$ cat config.mk
export PLATFORM = asap7
export DESIGN_NAME = lcd_sequencer
export DESIGN_NICKNAME = d
export VERILOG_FILES = /design/src/rtl/lcd_sequencer.sv
export SDC_FILE = /design/constraint.sdc
export NUM_CORES = 1
export LEC_CHECK = 0
export BUFFER_PORTS_ARGS = -buffer_cell BUFx2_ASAP7_75t_R
export CORE_ASPECT_RATIO = 1.75
export CORE_UTILIZATION = 30
export CORNER = BC
export CTS_CLUSTER_SIZE = 14
export DETAILED_ROUTE_END_ITERATION = 6
export SKIP_LAST_GASP = 1
export SLEW_MARGIN = 20
export SYNTH_ARGS = -nofsm -noshare
export SYNTH_HDL_FRONTEND = slang
export SYNTH_SLANG_ARGS = --single-unit
$ cat constraint.sdc
# times in ps, capacitances in fF
create_clock -name clk -period 890 [get_ports clk]
set_input_delay 89 -clock clk [delete_from_list [all_inputs] [get_ports clk]]
set_output_delay 89 -clock clk [all_outputs]
set_load 1 [all_outputs]
$ cat src/rtl/lcd_sequencer.sv
// Byte sequencer for an HD44780-style LCD controller: plays the fixed startup list,
// then drains a command/character FIFO one byte at a time with a settle wait after clear/home.
module lcd_sequencer #(
    parameter int FIFO_DEPTH   = 16,
    parameter int LONG_WAIT_NS = 1640000
) (
    input  logic       clk,
    input  logic       rst,
    input  logic [7:0] period_clk_ns,
    input  logic       wr_en,
    input  logic       wr_is_cmd,
    input  logic [7:0] wr_data,
    output logic       fifo_full,
    output logic [6:0] fifo_count,
    output logic       busy,
    output logic       init_done,
    output logic       lcd_rs_out,
    output logic [7:0] lcd_data_out,
    output logic       lcd_strobe_out,
    input  logic       lcd_done_in
);

    localparam int AW = $clog2(FIFO_DEPTH);

    typedef enum logic [2:0] {
        S_INIT_LOAD, S_ISSUE, S_WAIT_DONE, S_LONG_WAIT, S_IDLE, S_POP
    } state_t;

    state_t        state, state_nxt, after_byte;
    logic [1:0]    init_idx;
    logic          init_done_q;
    logic          strobe_q;
    logic          rs_q;
    logic [7:0]    data_q;
    logic [23:0]   wait_cnt, wait_sum;
    logic [8:0]    fifo_mem [FIFO_DEPTH];
    logic [8:0]    fifo_head;
    logic [AW-1:0] wr_ptr, rd_ptr;
    logic [6:0]    count;
    logic [7:0]    init_byte;
    logic          push, pop, long_cmd, wait_hit, byte_done;

    always_comb begin
        case (init_idx)
            2'd0:    init_byte = 8'h28;
            2'd1:    init_byte = 8'h06;
            2'd2:    init_byte = 8'h0C;
            default: init_byte = 8'h01;
        endcase
    end

    assign push      = wr_en && (count < 7'(FIFO_DEPTH));
    assign pop       = (state == S_POP);
    assign fifo_head = fifo_mem[rd_ptr];
    // Clear (0x01) and home (0x02/0x03) need the long settle before the next byte.
    assign long_cmd  = !rs_q && (data_q inside {8'h01, 8'h02, 8'h03});
    assign wait_sum  = wait_cnt + {16'd0, period_clk_ns};
    assign wait_hit  = (wait_sum >= 24'(LONG_WAIT_NS));
    assign byte_done = (state == S_WAIT_DONE && lcd_done_in && !long_cmd) ||
                       (state == S_LONG_WAIT && wait_hit);
    assign after_byte = (!init_done_q && init_idx != 2'd3) ? S_INIT_LOAD : S_IDLE;

    // NOTE: sequential state uses non-blocking (<=) so every register samples pre-edge values.
    always_ff @(posedge clk or negedge rst) begin
        if (!rst) state <= S_INIT_LOAD;
        else      state <= state_nxt;
    end

    // NOTE: every always_comb output gets a default first so no path infers a latch.
    always_comb begin
        state_nxt = state;
        case (state)
            S_INIT_LOAD: state_nxt = S_ISSUE;
            S_ISSUE:     state_nxt = S_WAIT_DONE;
            S_WAIT_DONE: if (lcd_done_in) state_nxt = long_cmd ? S_LONG_WAIT : after_byte;
            S_LONG_WAIT: if (wait_hit) state_nxt = after_byte;
            S_IDLE:      if (count != 7'd0) state_nxt = S_POP;
            S_POP:       state_nxt = S_ISSUE;
            default:     state_nxt = S_INIT_LOAD;
        endcase
    end

    always_ff @(posedge clk or negedge rst) begin
        if (!rst) begin
            init_idx    <= 2'd0;
            init_done_q <= 1'b0;
            strobe_q    <= 1'b0;
            rs_q        <= 1'b0;
            data_q      <= 8'h00;
            wait_cnt    <= 24'd0;
            wr_ptr      <= '0;
            rd_ptr      <= '0;
            count       <= 7'd0;
        end else begin
            case (state)
                S_INIT_LOAD: begin
                    rs_q   <= 1'b0;
                    data_q <= init_byte;
                end
                S_ISSUE:     strobe_q <= 1'b1;
                S_WAIT_DONE: if (lcd_done_in) strobe_q <= 1'b0;
                S_LONG_WAIT: wait_cnt <= wait_hit ? 24'd0 : wait_sum;
                S_POP: begin
                    rs_q   <= ~fifo_head[8];
                    data_q <= fifo_head[7:0];
                end
                default: ;
            endcase

            if (byte_done && !init_done_q) begin
                if (init_idx == 2'd3) init_done_q <= 1'b1;
                else                  init_idx    <= init_idx + 2'd1;
            end

            if (push) wr_ptr <= wr_ptr + AW'(1);
            if (pop)  rd_ptr <= rd_ptr + AW'(1);
            case ({push, pop})
                2'b10:   count <= count + 7'd1;
                2'b01:   count <= count - 7'd1;
                default: ;
            endcase
        end
    end

    // NOTE: FIFO storage is not reset; the pointers and count alone define valid contents.
    always_ff @(posedge clk) begin
        if (push) fifo_mem[wr_ptr] <= {wr_is_cmd, wr_data};
    end

    always_comb begin
        lcd_strobe_out = strobe_q & ~lcd_done_in;
        busy           = (state != S_IDLE) || (count != 7'd0);
        fifo_full      = (count == 7'(FIFO_DEPTH));
        fifo_count     = count;
        init_done      = init_done_q;
        lcd_rs_out     = rs_q;
        lcd_data_out   = data_q;
    end

endmodule

-- Word-level counts from Yosys, hierarchy flattened
Memories as Yosys holds them, arrays and structs flattened.
Cells that the tools add are included.
- register bits after elaboration: 55
- bits in writable memories: 144
- logic and storage cells: 81
- memories: 1
- add/sub/neg operators: 6
- $lt $le $gt $ge: 2
- equality and inequality tests: 19
- muxes and demuxes: 15
- bitwise gates (word level): 4
- reductions and logical operators: 24
- memory list (name ; words ; width ; rd ports ; clocked after Yosys merged registers in ; write ports ; line ; text):
    fifo_mem ; 16 ; 9 ; 1 ; 0 ; 1 ; 36 ; logic [8:0] fifo_mem [FIFO_DEPTH];
- operator list (kind ; count):
    $add A24 B8 Y24 ; 1
    $ge A24 B21 Y1 const B ; 1
    $mux W24 ; 1
    $pmux W6 S3 ; 1
    $eq A8 B2 Y1 const B ; 2
    $pmux W8 S2 ; 1
    $mux W3 ; 5
    $pmux W3 S5 ; 1
    $pmux W7 S2 ; 1
    $add A4 B1 Y4 const B ; 2
    $eq A8 B1 Y1 const B ; 1
    $ne A2 B2 Y1 const B ; 4
    $add A7 B1 Y7 const B ; 1
    $eq A7 B5 Y1 const B ; 1
    $logic_and A1 B1 Y1 ; 7
    $lt A7 B5 Y1 const B ; 1
    $reduce_bool A7 Y1 ; 1
    $sub A7 B1 Y7 const B ; 1
    $eq A2 B2 Y1 const B ; 3
    $eq A3 B2 Y1 const B ; 2
    $eq A3 B3 Y1 const B ; 2
    $reduce_and A2 Y1 ; 3
    $reduce_bool A2 Y1 ; 3
    $eq A2 B1 Y1 const B ; 2
    14 further kinds ; 22

-- Longest topological paths before layout
Gate-level depths: netlist (run 1).
- depth after elaboration: 8
- gate-level depth with buffers: 14
- depth with buffers taken out: 13

-- Worst setup path after synthesis (run 1)
OpenSTA, ideal clock, no wires.
- path kind: in2reg
- start point: input period_clk_ns[0]
- end point: register init_done_q (netlist: init_done)
- setup time: 15.1 ps
- arrival time: 359.1 ps
- required time: 874.9 ps
- setup slack: 515.7 ps
- stages: 13
- path buffers: 1
- path through: AND2x2 -> FAx1 -> INVx1 -> OA211x2 -> OR3x1 -> AO32x1 -> XOR2x2 -> OA211x2 -> OA31x2 -> AOI21x1 -> BUFx6f -> OA33x2 -> OAI21x1
- longest elaborated chain between the ends: 6
- RTL lines (element ; line ; text):
    start: declaration ; 9 ; input logic [7:0] period_clk_ns,
    $add A24 B8 Y24 ; 57 ; assign wait_sum = wait_cnt + {16'd0, period_clk_ns};
    $ge A24 B21 Y1 ; 58 ; assign wait_hit = (wait_sum >= 24'(LONG_WAIT_NS));
    $logic_and A1 B1 Y1 ; 60 ; (state == S_LONG_WAIT && wait_hit);
    $logic_or A1 B1 Y1 ; 59 ; assign byte_done = (state == S_WAIT_DONE && lcd_done_in && !long_cmd) ||
    $logic_and A1 B1 Y1 ; 110 ; if (byte_done && !init_done_q) begin
    $reduce_and A2 Y1 (no source line) ; - ;
    end signal: assignment ; 86 ; init_done_q <= 1'b0;
    end signal: assignment ; 111 ; if (init_idx == 2'd3) init_done_q <= 1'b1;
    end: declaration ; 31 ; logic init_done_q;
Every way passes these cells.
A chain may end at the register's enable or synchronous reset.

-- Worst setup path after layout (run 1)
- start point: register wait_cnt[0]
- end point: register state[2]
- longest elaborated chain between the ends: 4
- RTL lines (element ; line ; text):
    start: declaration ; 35 ; logic [23:0] wait_cnt, wait_sum;
    start signal: assignment ; 102 ; S_LONG_WAIT: wait_cnt <= wait_hit ? 24'd0 : wait_sum;
    $add A24 B8 Y24 ; 57 ;
    $ge A24 B21 Y1 ; 58 ;
    $ne A2 B2 Y1 (no source line) ; - ;
    $reduce_and A3 Y1 (no source line) ; - ;
    end signal: assignment ; 66 ; else state <= state_nxt;
    end: declaration ; 29 ; state_t state, state_nxt, after_byte;
Every way passes these cells.

==> results of run 1 <==
-- final timing paths --
| path | start | endpoint | cells after the start |
|---|---|---|---|
| setup / recovery | wait_cnt[0] | state[2] | 13 |
| hold / removal | strobe_q | strobe_q | 1 |
| setup reg to reg | wait_cnt[0] | state[2] | 13 |
| hold reg to reg | strobe_q | strobe_q | 1 |
| max in group asynchronous | rst | rd_ptr[3] | 1 |
| min in group asynchronous | rst | fifo_count[1] | 1 |
-- registers in the layout (all words and copies together), names as in the netlist --
name and flops:
fifo_mem 144, wait_cnt 21, lcd_data_out 8, fifo_count 7, rd_ptr 4, wr_ptr 4
state 3, init_idx 2, init_done 1, lcd_rs_out 1, strobe_q 1
-- layout make-up --
| class | instances | area [um2] |
|---|---|---|
| Fill cell | 2252 | 325 |
| Multi-Input combinational cell | 772 | 76.6 |
| Sequential cell | 196 | 61.7 |
| Tap cell | 216 | 6.30 |
| Clock buffer | 20 | 6.21 |
| Inverter | 108 | 4.74 |
| Clock inverter | 12 | 3.35 |
| Timing Repair Buffer | 42 | 3.15 |
| Tie cell | 52 | 2.27 |
-- layer usage --
metal / up-vias / global-route usage [%] / part of all wire (%)
M1: 3897 / - / -
M2: 5689 / 13.9 / 38
M3: 337 / 15.3 / 56
M4: 20 / 1.18 / 5.0
M5: 0 / 1.24 / 1.1
M6: 0 / 0 / 0
M7: - / 0 / 0
-- power by group --
group	total, mW	switching [mW]	internal, mW
clock	0.384	0.166	0.217
sequential	0.425	0.0550	0.370
combinational	0.464	0.239	0.224
total	1.27	0.461	0.812
-- metrics by stage --
step | utilization [%] | hold slack (ps)
final | 33.6 | 43.6
after floorplan | - | 41.2
after global placement | 31.6 | 43.4
after CTS | 33.6 | 43.8
after detailed placement | 31.6 | 43.6
after global routing | 33.6 | 45.8
-- placed cells by master (no fill, tap or decap), drive strengths merged, types with 3 or more instances in the layout --
cell type / n
AO21: 173
DFFHQN: 144
NOR2: 118
INV: 111
NAND2: 92
OA21: 69
OA211: 69
BUF: 62
DFFASRHQN: 52
TIEHI: 52
AND2: 52
OR3: 41
AND3: 35
OAI21: 23
XNOR2: 22
OR2: 13
OAI22: 12
AND4: 10
CKINVDC: 9
AO22: 8
AOI21: 6
AO32: 5
OR4: 3
AO221: 3
FA: 3
-- cell families (layout without fill, tap and decap cells) --
logic type / after synthesis / count (layout) / synth area share, %
fa+ha+maj: 4 / 4 / 0.500
buf+inv: 182 / 182 / 6.88
simple gates: 368 / 368 / 22.2
xor+xnor: 24 / 24 / 2.62
compound gates: 376 / 376 / 26.3
flops: 196 / 196 / 41.5
other cells: 1 / 52 / 0.0294
==> run summary, run 1 <==
outcome: finished, final reports clean
# IOs: 41
M3 routed WL: 1.80 mm
Yosys top cell by area: DFFHQNx1
final hold vios: 0
pins over their slew limit: 0
initial core utilization: 30.3%
placed cells: 1,386
core region area: 490 um2
period utilization: 44.1%
M2 WL: 1.24 mm
yosys warns: 1
first-pass detailed-route iteration total: 4
worst vdd ir: 2.72 mV
design area: 164 um2
Area Overhead vs Synth: 10.6%
total global routing overflow: 0
fraction of final layout cells sized beyond drive strength 1: 26.3%
CTS Hold Bufs: 0
post-route insts no fill: 1,418
Routed Antenna Nets: 0
die area: 592 um2
Max Clock Skew: 7.80 ps
largest net degree at the start of global routing: 124
Initial DRC Count: 264
worst rel slew slack: 23.7%
clock sink total: 196
Post-synth top cells: AO21x1 (173), DFFHQNx1 (144), NOR2x1 (117)
CP arrival: 446 ps
M4 WL: 163 um
final worst slack: 497 ps
PD cells: 7740 nW/um2
Overall Power: 1.27 mW
Final nets: 1,213
count leader, synth: AO21x1
die span in x: 18.8 um
CP delay by family, top: compound AO/OA/AOI/OAI gates
hold crit path type: register to register
mapped cell area: 149 um2
min cycle time layout: 393 ps
post-route setup TNS: 0 ps
Synth area leaders: DFFHQNx1 (28%), DFFASRHQNx1 (13%), AO21x1 (10%)
Avg Cell Area, Syn: 0.129 um2
post-CTS setup repair buffer count: 0
WL final: 3.23 mm
R2R Setup Slk: 497 ps
required time of the critical path: 943 ps
Placed Area: 155 um2
vias in the first global route: 8,910
crit-path cells: INVx1 > AND2x2 > FAx1 > INVx1 > OA211x2 > OA31x2 > OA21x2 > AO22x1 > OA211x2 > OA31x2 > AOI21x1 > NAND2x2 > OA211x2
most used cell, CP: OA211x2
CTS Buffer Depth: 2
dpl ws: 453 ps
WL/cell: 2.28 um
Remaining DRCs: 0
sequential share of the synthesized area: 41.5%
clk slew on worst S/H paths: 13 ps
ys flop type: DFFHQNx1
Root Buffer: BUFx8
PostCTS Resize Cnt: 0
H-tree levels: 4
Worst path slowest cell: AOI21x1
maximum capacitance violations: 0
RSZ-0062 raised after global routing: false
WS Path Type: register to register
# setup viols final: 0
Max Clock Freq: 2550 MHz
critical path's largest stage delay: 50 ps
RePlAce Congestion: 0.549
Port-buffer cells: 40
worst-path maximum fanout: 17
total vias in the final route: 9,943
die span in y: 31.4 um
top-area cell type share of the netlist area: 28.3%
CTS tree: built
Leak: 102 nW
DP HPWL: 2.22 mm
Synth Register Bits: 196
ANT cells: 0
Post-Synthesis Cells: 1,151
critical path launch point type: register
Core Rows: 108
Async SR Flop Fraction: 26.5%
routed vias/inst: 7.01
crit end category: register
GR Util All Layers: 6.62%
Worst-Margin Slew: 244 ps
post-synth cell types: 46
TritonCTS Buffers: 17
first-pass GRT wire length: 4.95 mm
Worst-Skew Late Latency: 64 ps
Buf/Inv on CP: 2
(Power assumes the default switching activity.)
==> run 2, diff against run 1 <==
==> constraint.sdc (replaced) <==
# times in ps, capacitances in fF
create_clock -name clk -period 350 [get_ports clk]
set_input_delay 35 -clock clk [delete_from_list [all_inputs] [get_ports clk]]
set_output_delay 35 -clock clk [all_outputs]
set_load 1 [all_outputs]
==> run 2 against run 1 <==
Sequential share of layout area decreased by 0.32 points. Total power increased to 2.5 times the previous value. Die area unchanged. Final area increased by 0.85%. Global-route usage increased by 0.23 points. Largest cell class unchanged. Largest power group unchanged.
==> run summary, run 2 (synthesis gave the netlist of run 1 again) <==
post-route setup TNS: 0 ps (unchanged)
NetSw: 1.16 mW (+150%)
Remaining DRCs: 0 (unchanged)
largest net degree at the start of global routing: 56 (-55%)
internal power: 2.05 mW (+150%)
Final nets: 1,237 (+2.0%)
outcome: finished, final reports clean
core region area: 490 um2 (unchanged)
# setup viols final: 0 (unchanged)
max FFs per register: 144 (unchanged)
TritonCTS Buffers: 17 (unchanged)
placed cells: 1,405 (+1.4%)
critical path's largest stage delay: 43 ps (-7 ps)
routed vias/inst: 7.03 (+0.24%)
Core Rows: 108 (unchanged)
period utilization: 99.2% (+55 points)
RSZ-0062 raised after global routing: true
Leak: 104 nW (+2.2%)
Worst-Skew Late Latency: 63 ps (about the same)
maximum capacitance violations: 0 (unchanged)
M2 WL: 1.23 mm (-0.40%)
Initial DRC Count: 244 (-7.6%)
worst-path maximum fanout: 7 (-10)
WL final: 3.35 mm (+3.7%)
Routed Antenna Nets: 0 (unchanged)
clk slew on worst S/H paths: 13 ps (about the same)
critical path launch point type: register
min cycle time layout: 347 ps (-45.3 ps)
pins over their slew limit: 0 (unchanged)
crit-path cells: INVx1 > AND2x2 > FAx1 > INVx1 > OA211x2 > OA31x2 > OA21x2 > AO22x1 > OA211x2 > OA31x2 > AOI21x1 > BUFx6f > AND4x2 > AO21x1
Worst path slowest cell: DFFASRHQNx1
CP delay by family, top: compound AO/OA/AOI/OAI gates
Root Buffer: BUFx8
CTS tree: built
crit end category: register
Port-buffer cells: 40 (unchanged)
RePlAce Congestion: 0.559 (+1.8%)
commonest non-fill, non-tap cell in the layout: AO21x1
CP arrival: 392 ps (-54 ps)
HP Start: lcd_done_in
CTS Buffer Depth: 2 (unchanged)
Buf/Inv on CP: 3 (+1)
most frequent cells in the layout: AO21x1 (173), DFFHQNx1 (144), NOR2x1 (117)
die area: 592 um2 (unchanged)
WL/cell: 2.32 um (+2.0%)
Placed Area: 157 um2 (+1.2%)
clock sink total: 196 (unchanged)
Max Clock Freq: 2880 MHz (+13%)
Multi-input gate area: 76.7 um2 (about the same)
Most flops, register: fifo_mem
M3 routed WL: 1.90 mm (+5.6%)
hold crit path type: primary input to register
r2r startpoint: wait_cnt[0]
Clock power frac: 28.9% (-1.2 points)
final hold vios: 0 (unchanged)
sequential share of power: 32.8% (-0.6 points)
fraction of final layout cells sized beyond drive strength 1: 27.9% (+1.6 points)
# IOs: 41 (unchanged)
PD cells: 19,400 nW/um2 (+150%)
ANT cells: 0 (unchanged)
first-pass detailed-route iteration total: 4 (unchanged)
post-route insts no fill: 1,442 (+1.7%)
required time of the critical path: 395 ps (-549 ps)
die span in y: 31.4 um (unchanged)
storage element area: 61.7 um2 (unchanged)
GR Util All Layers: 6.85% (+0.23 points)
first-pass GRT wire length: 5.10 mm (+3.0%)
die span in x: 18.8 um (unchanged)
switching share of power: 36.1% (-0.065 points)
fillcell total: 2,319 (+3.0%)
H-tree levels: 4 (unchanged)
initial core utilization: 30.3% (unchanged)
worst rel slew slack: 31.6% (+7.9 points)
total vias in the final route: 10.1k (+1.9%)
Worst Setup SP: wait_cnt[0]
WS Path Type: register to register
worst vdd ir: 6.74 mV (+150%)
vias in the first global route: 9,338 (+4.8%)
M4 WL: 177 um (+8.6%)
total global routing overflow: 0 (unchanged)
fin util: 33.9% (+0.29 points)
Worst-Margin Slew: 219 ps (-25.3 ps)
design area: 166 um2 (+0.85%)
Area Overhead vs Synth: 11.5%
Max Clock Skew: 7.33 ps (-0.462 ps)
DP HPWL: 2.31 mm (+4.3%)
worst hold slack: 3.47 ps (-40.2 ps)
part of the power in combinational logic: 38.3% (+1.9 points)
-- run 2: worst register-to-register path, stage by stage, from the launching register on --
cell         delay (ps)
DFFASRHQNx1          43
INVx1                10
AND2x2               17
FAx1                 20
INVx1                13
OA211x2              32
OA31x2               22
OA21x2               23
AO22x1               20
OA211x2              26
OA31x2               21
AOI21x1              25
BUFx6f               21
AND4x2               27
AO21x1               12
-- run 2: path summary, 6_finish.rpt --
kind,to,slack [ps],cells after the start
max,wait_cnt[10],3,14
min,state[2],3,2
max reg2reg,wait_cnt[10],3,14
min reg2reg,strobe_q,44,1
max in group asynchronous,lcd_data_out[6],283,2
min in group asynchronous,fifo_count[1],5,2
-- run 2: power groups by stage --
stage | clock (mW) | sequential, mW | combinational (mW)
2_1_floorplan | 0 | 1.04 | 1.07
3_3_place_gp | 0 | 1.08 | 1.22
3_5_place_dp | 0 | 1.08 | 1.23
4_1_cts | 0.941 | 1.05 | 1.23
5_1_grt | 0.966 | 1.06 | 1.29
6_report | 0.930 | 1.05 | 1.23
-- run 2: area by class of cell --
type                            count  share of cell area (%)
Inverter                          108                    2.87
Timing Repair Buffer               66                    3.30
Clock buffer                       21                    3.69
Tie cell                           52                    1.37
Sequential cell                   196                    37.2
Multi-Input combinational cell    772                    46.2
Clock inverter                     11                    1.50
Tap cell                          216                    3.80
-- run 2: metal layers --
layer	up-vias	track usage (%)	share of wire (%)
M1	3944	-	-
M5	0	1.45	1.3
M6	0	0	0
M2	5777	13.8	37
M4	32	1.21	5.3
M3	383	16.2	57
M7	-	0	0
-- run 2: stage by stage --
| step | total power, mW | worst slack (ps) |
|---|---|---|
| 2_1_floorplan | 2.11 | 10.5 |
| 3_3_place_gp | 2.30 | 8.24 |
| 3_5_place_dp | 2.31 | 6.33 |
| 4_1_cts | 3.23 | 1.75 |
| 5_1_grt | 3.31 | -7.70 |
| 6_report | 3.22 | 2.63 |
-- run 2: repair_timing --
action / 4_1_cts / 5_1_grt
setup buffers: 0 / 3
hold buffers: 0 / 1
gates resized for setup: 0 / 3
endpoints found under the setup margin: 0 / 10
hold endpoints to repair: 0 / 2
==> run 3, diff against run 2 <==
--- a/config.mk
+++ b/config.mk
@@ -7,10 +7,12 @@
 export LEC_CHECK = 0
 export BUFFER_PORTS_ARGS = -buffer_cell BUFx2_ASAP7_75t_R
 export CORE_ASPECT_RATIO = 1.75
+export CORE_MARGIN = 2.5
 export CORE_UTILIZATION = 30
 export CORNER = BC
 export CTS_CLUSTER_SIZE = 14
 export DETAILED_ROUTE_END_ITERATION = 6
+export RECOVER_POWER = 100
 export SKIP_LAST_GASP = 1
 export SLEW_MARGIN = 20
 export SYNTH_ARGS = -nofsm -noshare
==> run 3 against run 2 <==
The run now ends with setup timing unresolved. Worst hold slack gained 0.30 ps. Maximum frequency decreased by 0.79%. Clock skew is 1.3 ps higher. Sequential cell count is the same. Combinational power about the same. First-iteration DRC count down 9.4%. Highest routed layer unchanged.
==> run summary, run 3 (synthesis gave the netlist of run 1 again) <==
vias in the first global route: 9,136 (-2.2%)
worst rel slew slack: 13.8% (-18 points)
TritonCTS Buffers: 17 (unchanged)
critical path's largest stage delay: 43 ps (about the same)
worst vdd ir: 8.66 mV (+28%)
outcome: finished with violations
fraction of final layout cells sized beyond drive strength 1: 28.0% (+0.13 points)
Worst-Skew Late Latency: 65 ps (+2 ps)
HP Start: wr_data[1]
Max Clock Skew: 8.64 ps (+1.31 ps)
r2r endpoint: wait_cnt[8]
die span in y: 34.4 um (+9.5%)
CP arrival: 394 ps (+2 ps)
dpl ws: 8.45 ps (+2.12 ps)
PD cells: 19,500 nW/um2 (+0.39%)
r2r startpoint: wait_cnt[0]
Routed Antenna Nets: 0 (unchanged)
min cycle time layout: 350 ps (+2.75 ps)
CTS tree: built
Hold Crit Depth: 2 (unchanged)
crit-path cells: INVx1 > AND2x2 > FAx1 > INVx1 > OA211x2 > OA31x2 > OA21x2 > BUFx3 > AND4x1 > OR3x2 > OAI21x1 > AOI21x1 > BUFx6f > AND4x2 > AO21x1
Max Clock Freq: 2860 MHz (-0.79%)
Initial DRC Count: 221 (-9.4%)
die area: 752 um2 (+27%)
WL/cell: 2.33 um (+0.28%)
first-pass GRT wire length: 5.11 mm (+0.16%)
M2 Use GR: 10.7% (-3.2 points)
post-route insts no fill: 1,447 (+0.35%)
clk slew on worst S/H paths: 15 ps (+3 ps)
part of the power in combinational logic: 37.9% (-0.4 points)
global routing's busiest layer: M3
FF-to-FF path depth: 15 (+1)
final worst slack: -0.123 ps (-2.75 ps)
hold path endpoint: fifo_mem[5][1]
Worst path slowest cell: DFFASRHQNx1
# setup viols final: 1 (+1)
required time of the critical path: 394 ps (about the same)
global-route M3 utilization: 12.7% (-3.5 points)
Overall Power: 3.25 mW (+1.1%)
final hold vios: 0 (unchanged)
most frequent cells in the layout: AO21x1 (173), DFFHQNx1 (144), NOR2x1 (117)
fin util: 34.2% (+0.36 points)
Most flops, register: fifo_mem
M4 Use GR: 1.16% (-0.050 points)
critical path launch point type: register
DP HPWL: 2.41 mm (+4.2%)
initial core utilization: 30.4% (+0.098 points)
most used cell, CP: INVx1
# IOs: 41 (unchanged)
routed vias/inst: 6.96 (-0.92%)
Clock power frac: 29.8% (+0.9 points)
fillcell total: 2,304 (-0.65%)
Leak: 105 nW (+0.26%)
core region area: 488 um2 (-0.32%)
Remaining DRCs: 0 (unchanged)
WS Path Type: register to register
Final nets: 1,242 (+0.40%)
placed cells: 1,407 (+0.14%)
worst-path maximum fanout: 6 (-1)
post-route setup TNS: -0.123 ps (-0.123 ps)
hold crit path type: primary input to register
clock sink total: 196 (unchanged)
Worst-Margin Slew: 276 ps (+57.0 ps)
largest net degree at the start of global routing: 78 (+39%)
ANT cells: 0 (unchanged)
sequential share of power: 32.3% (-0.5 points)
crit end category: register
pins over their slew limit: 0 (unchanged)
WL final: 3.37 mm (+0.63%)
maximum capacitance violations: 0 (unchanged)
period utilization: 100% (+0.79 points)
GR Util All Layers: 5.36% (-1.5 points)
die span in x: 21.8 um (+16%)
failing checks: setup timing
Port-buffer cells: 40 (unchanged)
RSZ-0062 raised after global routing: true
commonest non-fill, non-tap cell in the layout: AO21x1
total vias in the final route: 10.1k (-0.57%)
CTS Buffer Depth: 2 (unchanged)
H-tree levels: 4 (unchanged)
R2R Setup Slk: -0.1 ps (-3 ps)
max FFs per register: 144 (unchanged)
first-pass detailed-route iteration total: 3 (-1)
total global routing overflow: 0 (unchanged)
Area Overhead vs Synth: 12.4%
RePlAce Congestion: 0.546 (-2.4%)
internal power: 2.03 mW (-1.4%)
switching share of power: 37.7% (+1.6 points)
NetSw: 1.23 mW (+5.6%)
Worst Setup SP: wait_cnt[0]
PostCTS Resize Cnt: 0 (unchanged)
Root Buffer: BUFx8
Core Rows: 108 (unchanged)
[run 3: layer usage]
| metal | routed length [um] | part of all wire [%] |
|---|---|---|
| M6 | 0 | 0 |
| M7 | 0 | 0 |
| M4 | 185 | 5.5 |
| M3 | 1920 | 57 |
| M2 | 1230 | 36 |
| M5 | 40 | 1.2 |
[run 3: worst max path at each step]
stage             endpoint  slack (ps)
4_1_cts        wait_cnt[8]         0.9
3_5_place_dp   wait_cnt[0]           8
5_1_grt        wait_cnt[9]          -5
2_1_floorplan    init_done          11
3_3_place_gp   wait_cnt[0]          10
6_report       wait_cnt[8]        -0.1
[run 3: power by group through the flow]
stage | logic (mW) | clock network (mW) | registers (mW)
2_1_floorplan | 1.07 | 0 | 1.04
3_3_place_gp | 1.22 | 0 | 1.08
3_5_place_dp | 1.23 | 0 | 1.08
4_1_cts | 1.23 | 0.978 | 1.05
5_1_grt | 1.29 | 1.00 | 1.06
6_report | 1.23 | 0.969 | 1.05
[run 3: through the flow]
step	instance area (um2)	hold slack, ps
6_report	167	3.77
3_3_place_gp	157	44.5
2_1_floorplan	151	18.1
4_1_cts	167	1.67
5_1_grt	167	2.77
3_5_place_dp	157	44.5
[run 3: timing repair]
action / CTS / global route
endpoints found under the hold margin: 1 / 1
setup buffers: 0 / 5
hold buffers: 1 / 1
endpoints found under the setup margin: 0 / 6
[run 3: area by class of cell]
type | instances | area, um2 | area share, %
repair buffers | 71 | 5.55 | 3.33
clock buffers | 17 | 5.31 | 3.18
tie cells | 52 | 2.27 | 1.36
flip-flops and latches | 196 | 61.7 | 36.9
well taps | 216 | 6.30 | 3.77
clock inverters | 15 | 4.48 | 2.68
inverters | 108 | 4.74 | 2.84
multi-input cells | 772 | 76.6 | 45.9
[run 3: worst max-delay path, delay by kind of cell, from the launching register on]
kind	cells	cell delay, ps
adders and majority gates	1	16
buffers and inverters	4	62
and+or+nand+nor	4	87
DFF	1	43
AOI/OAI and AO/OA	6	121
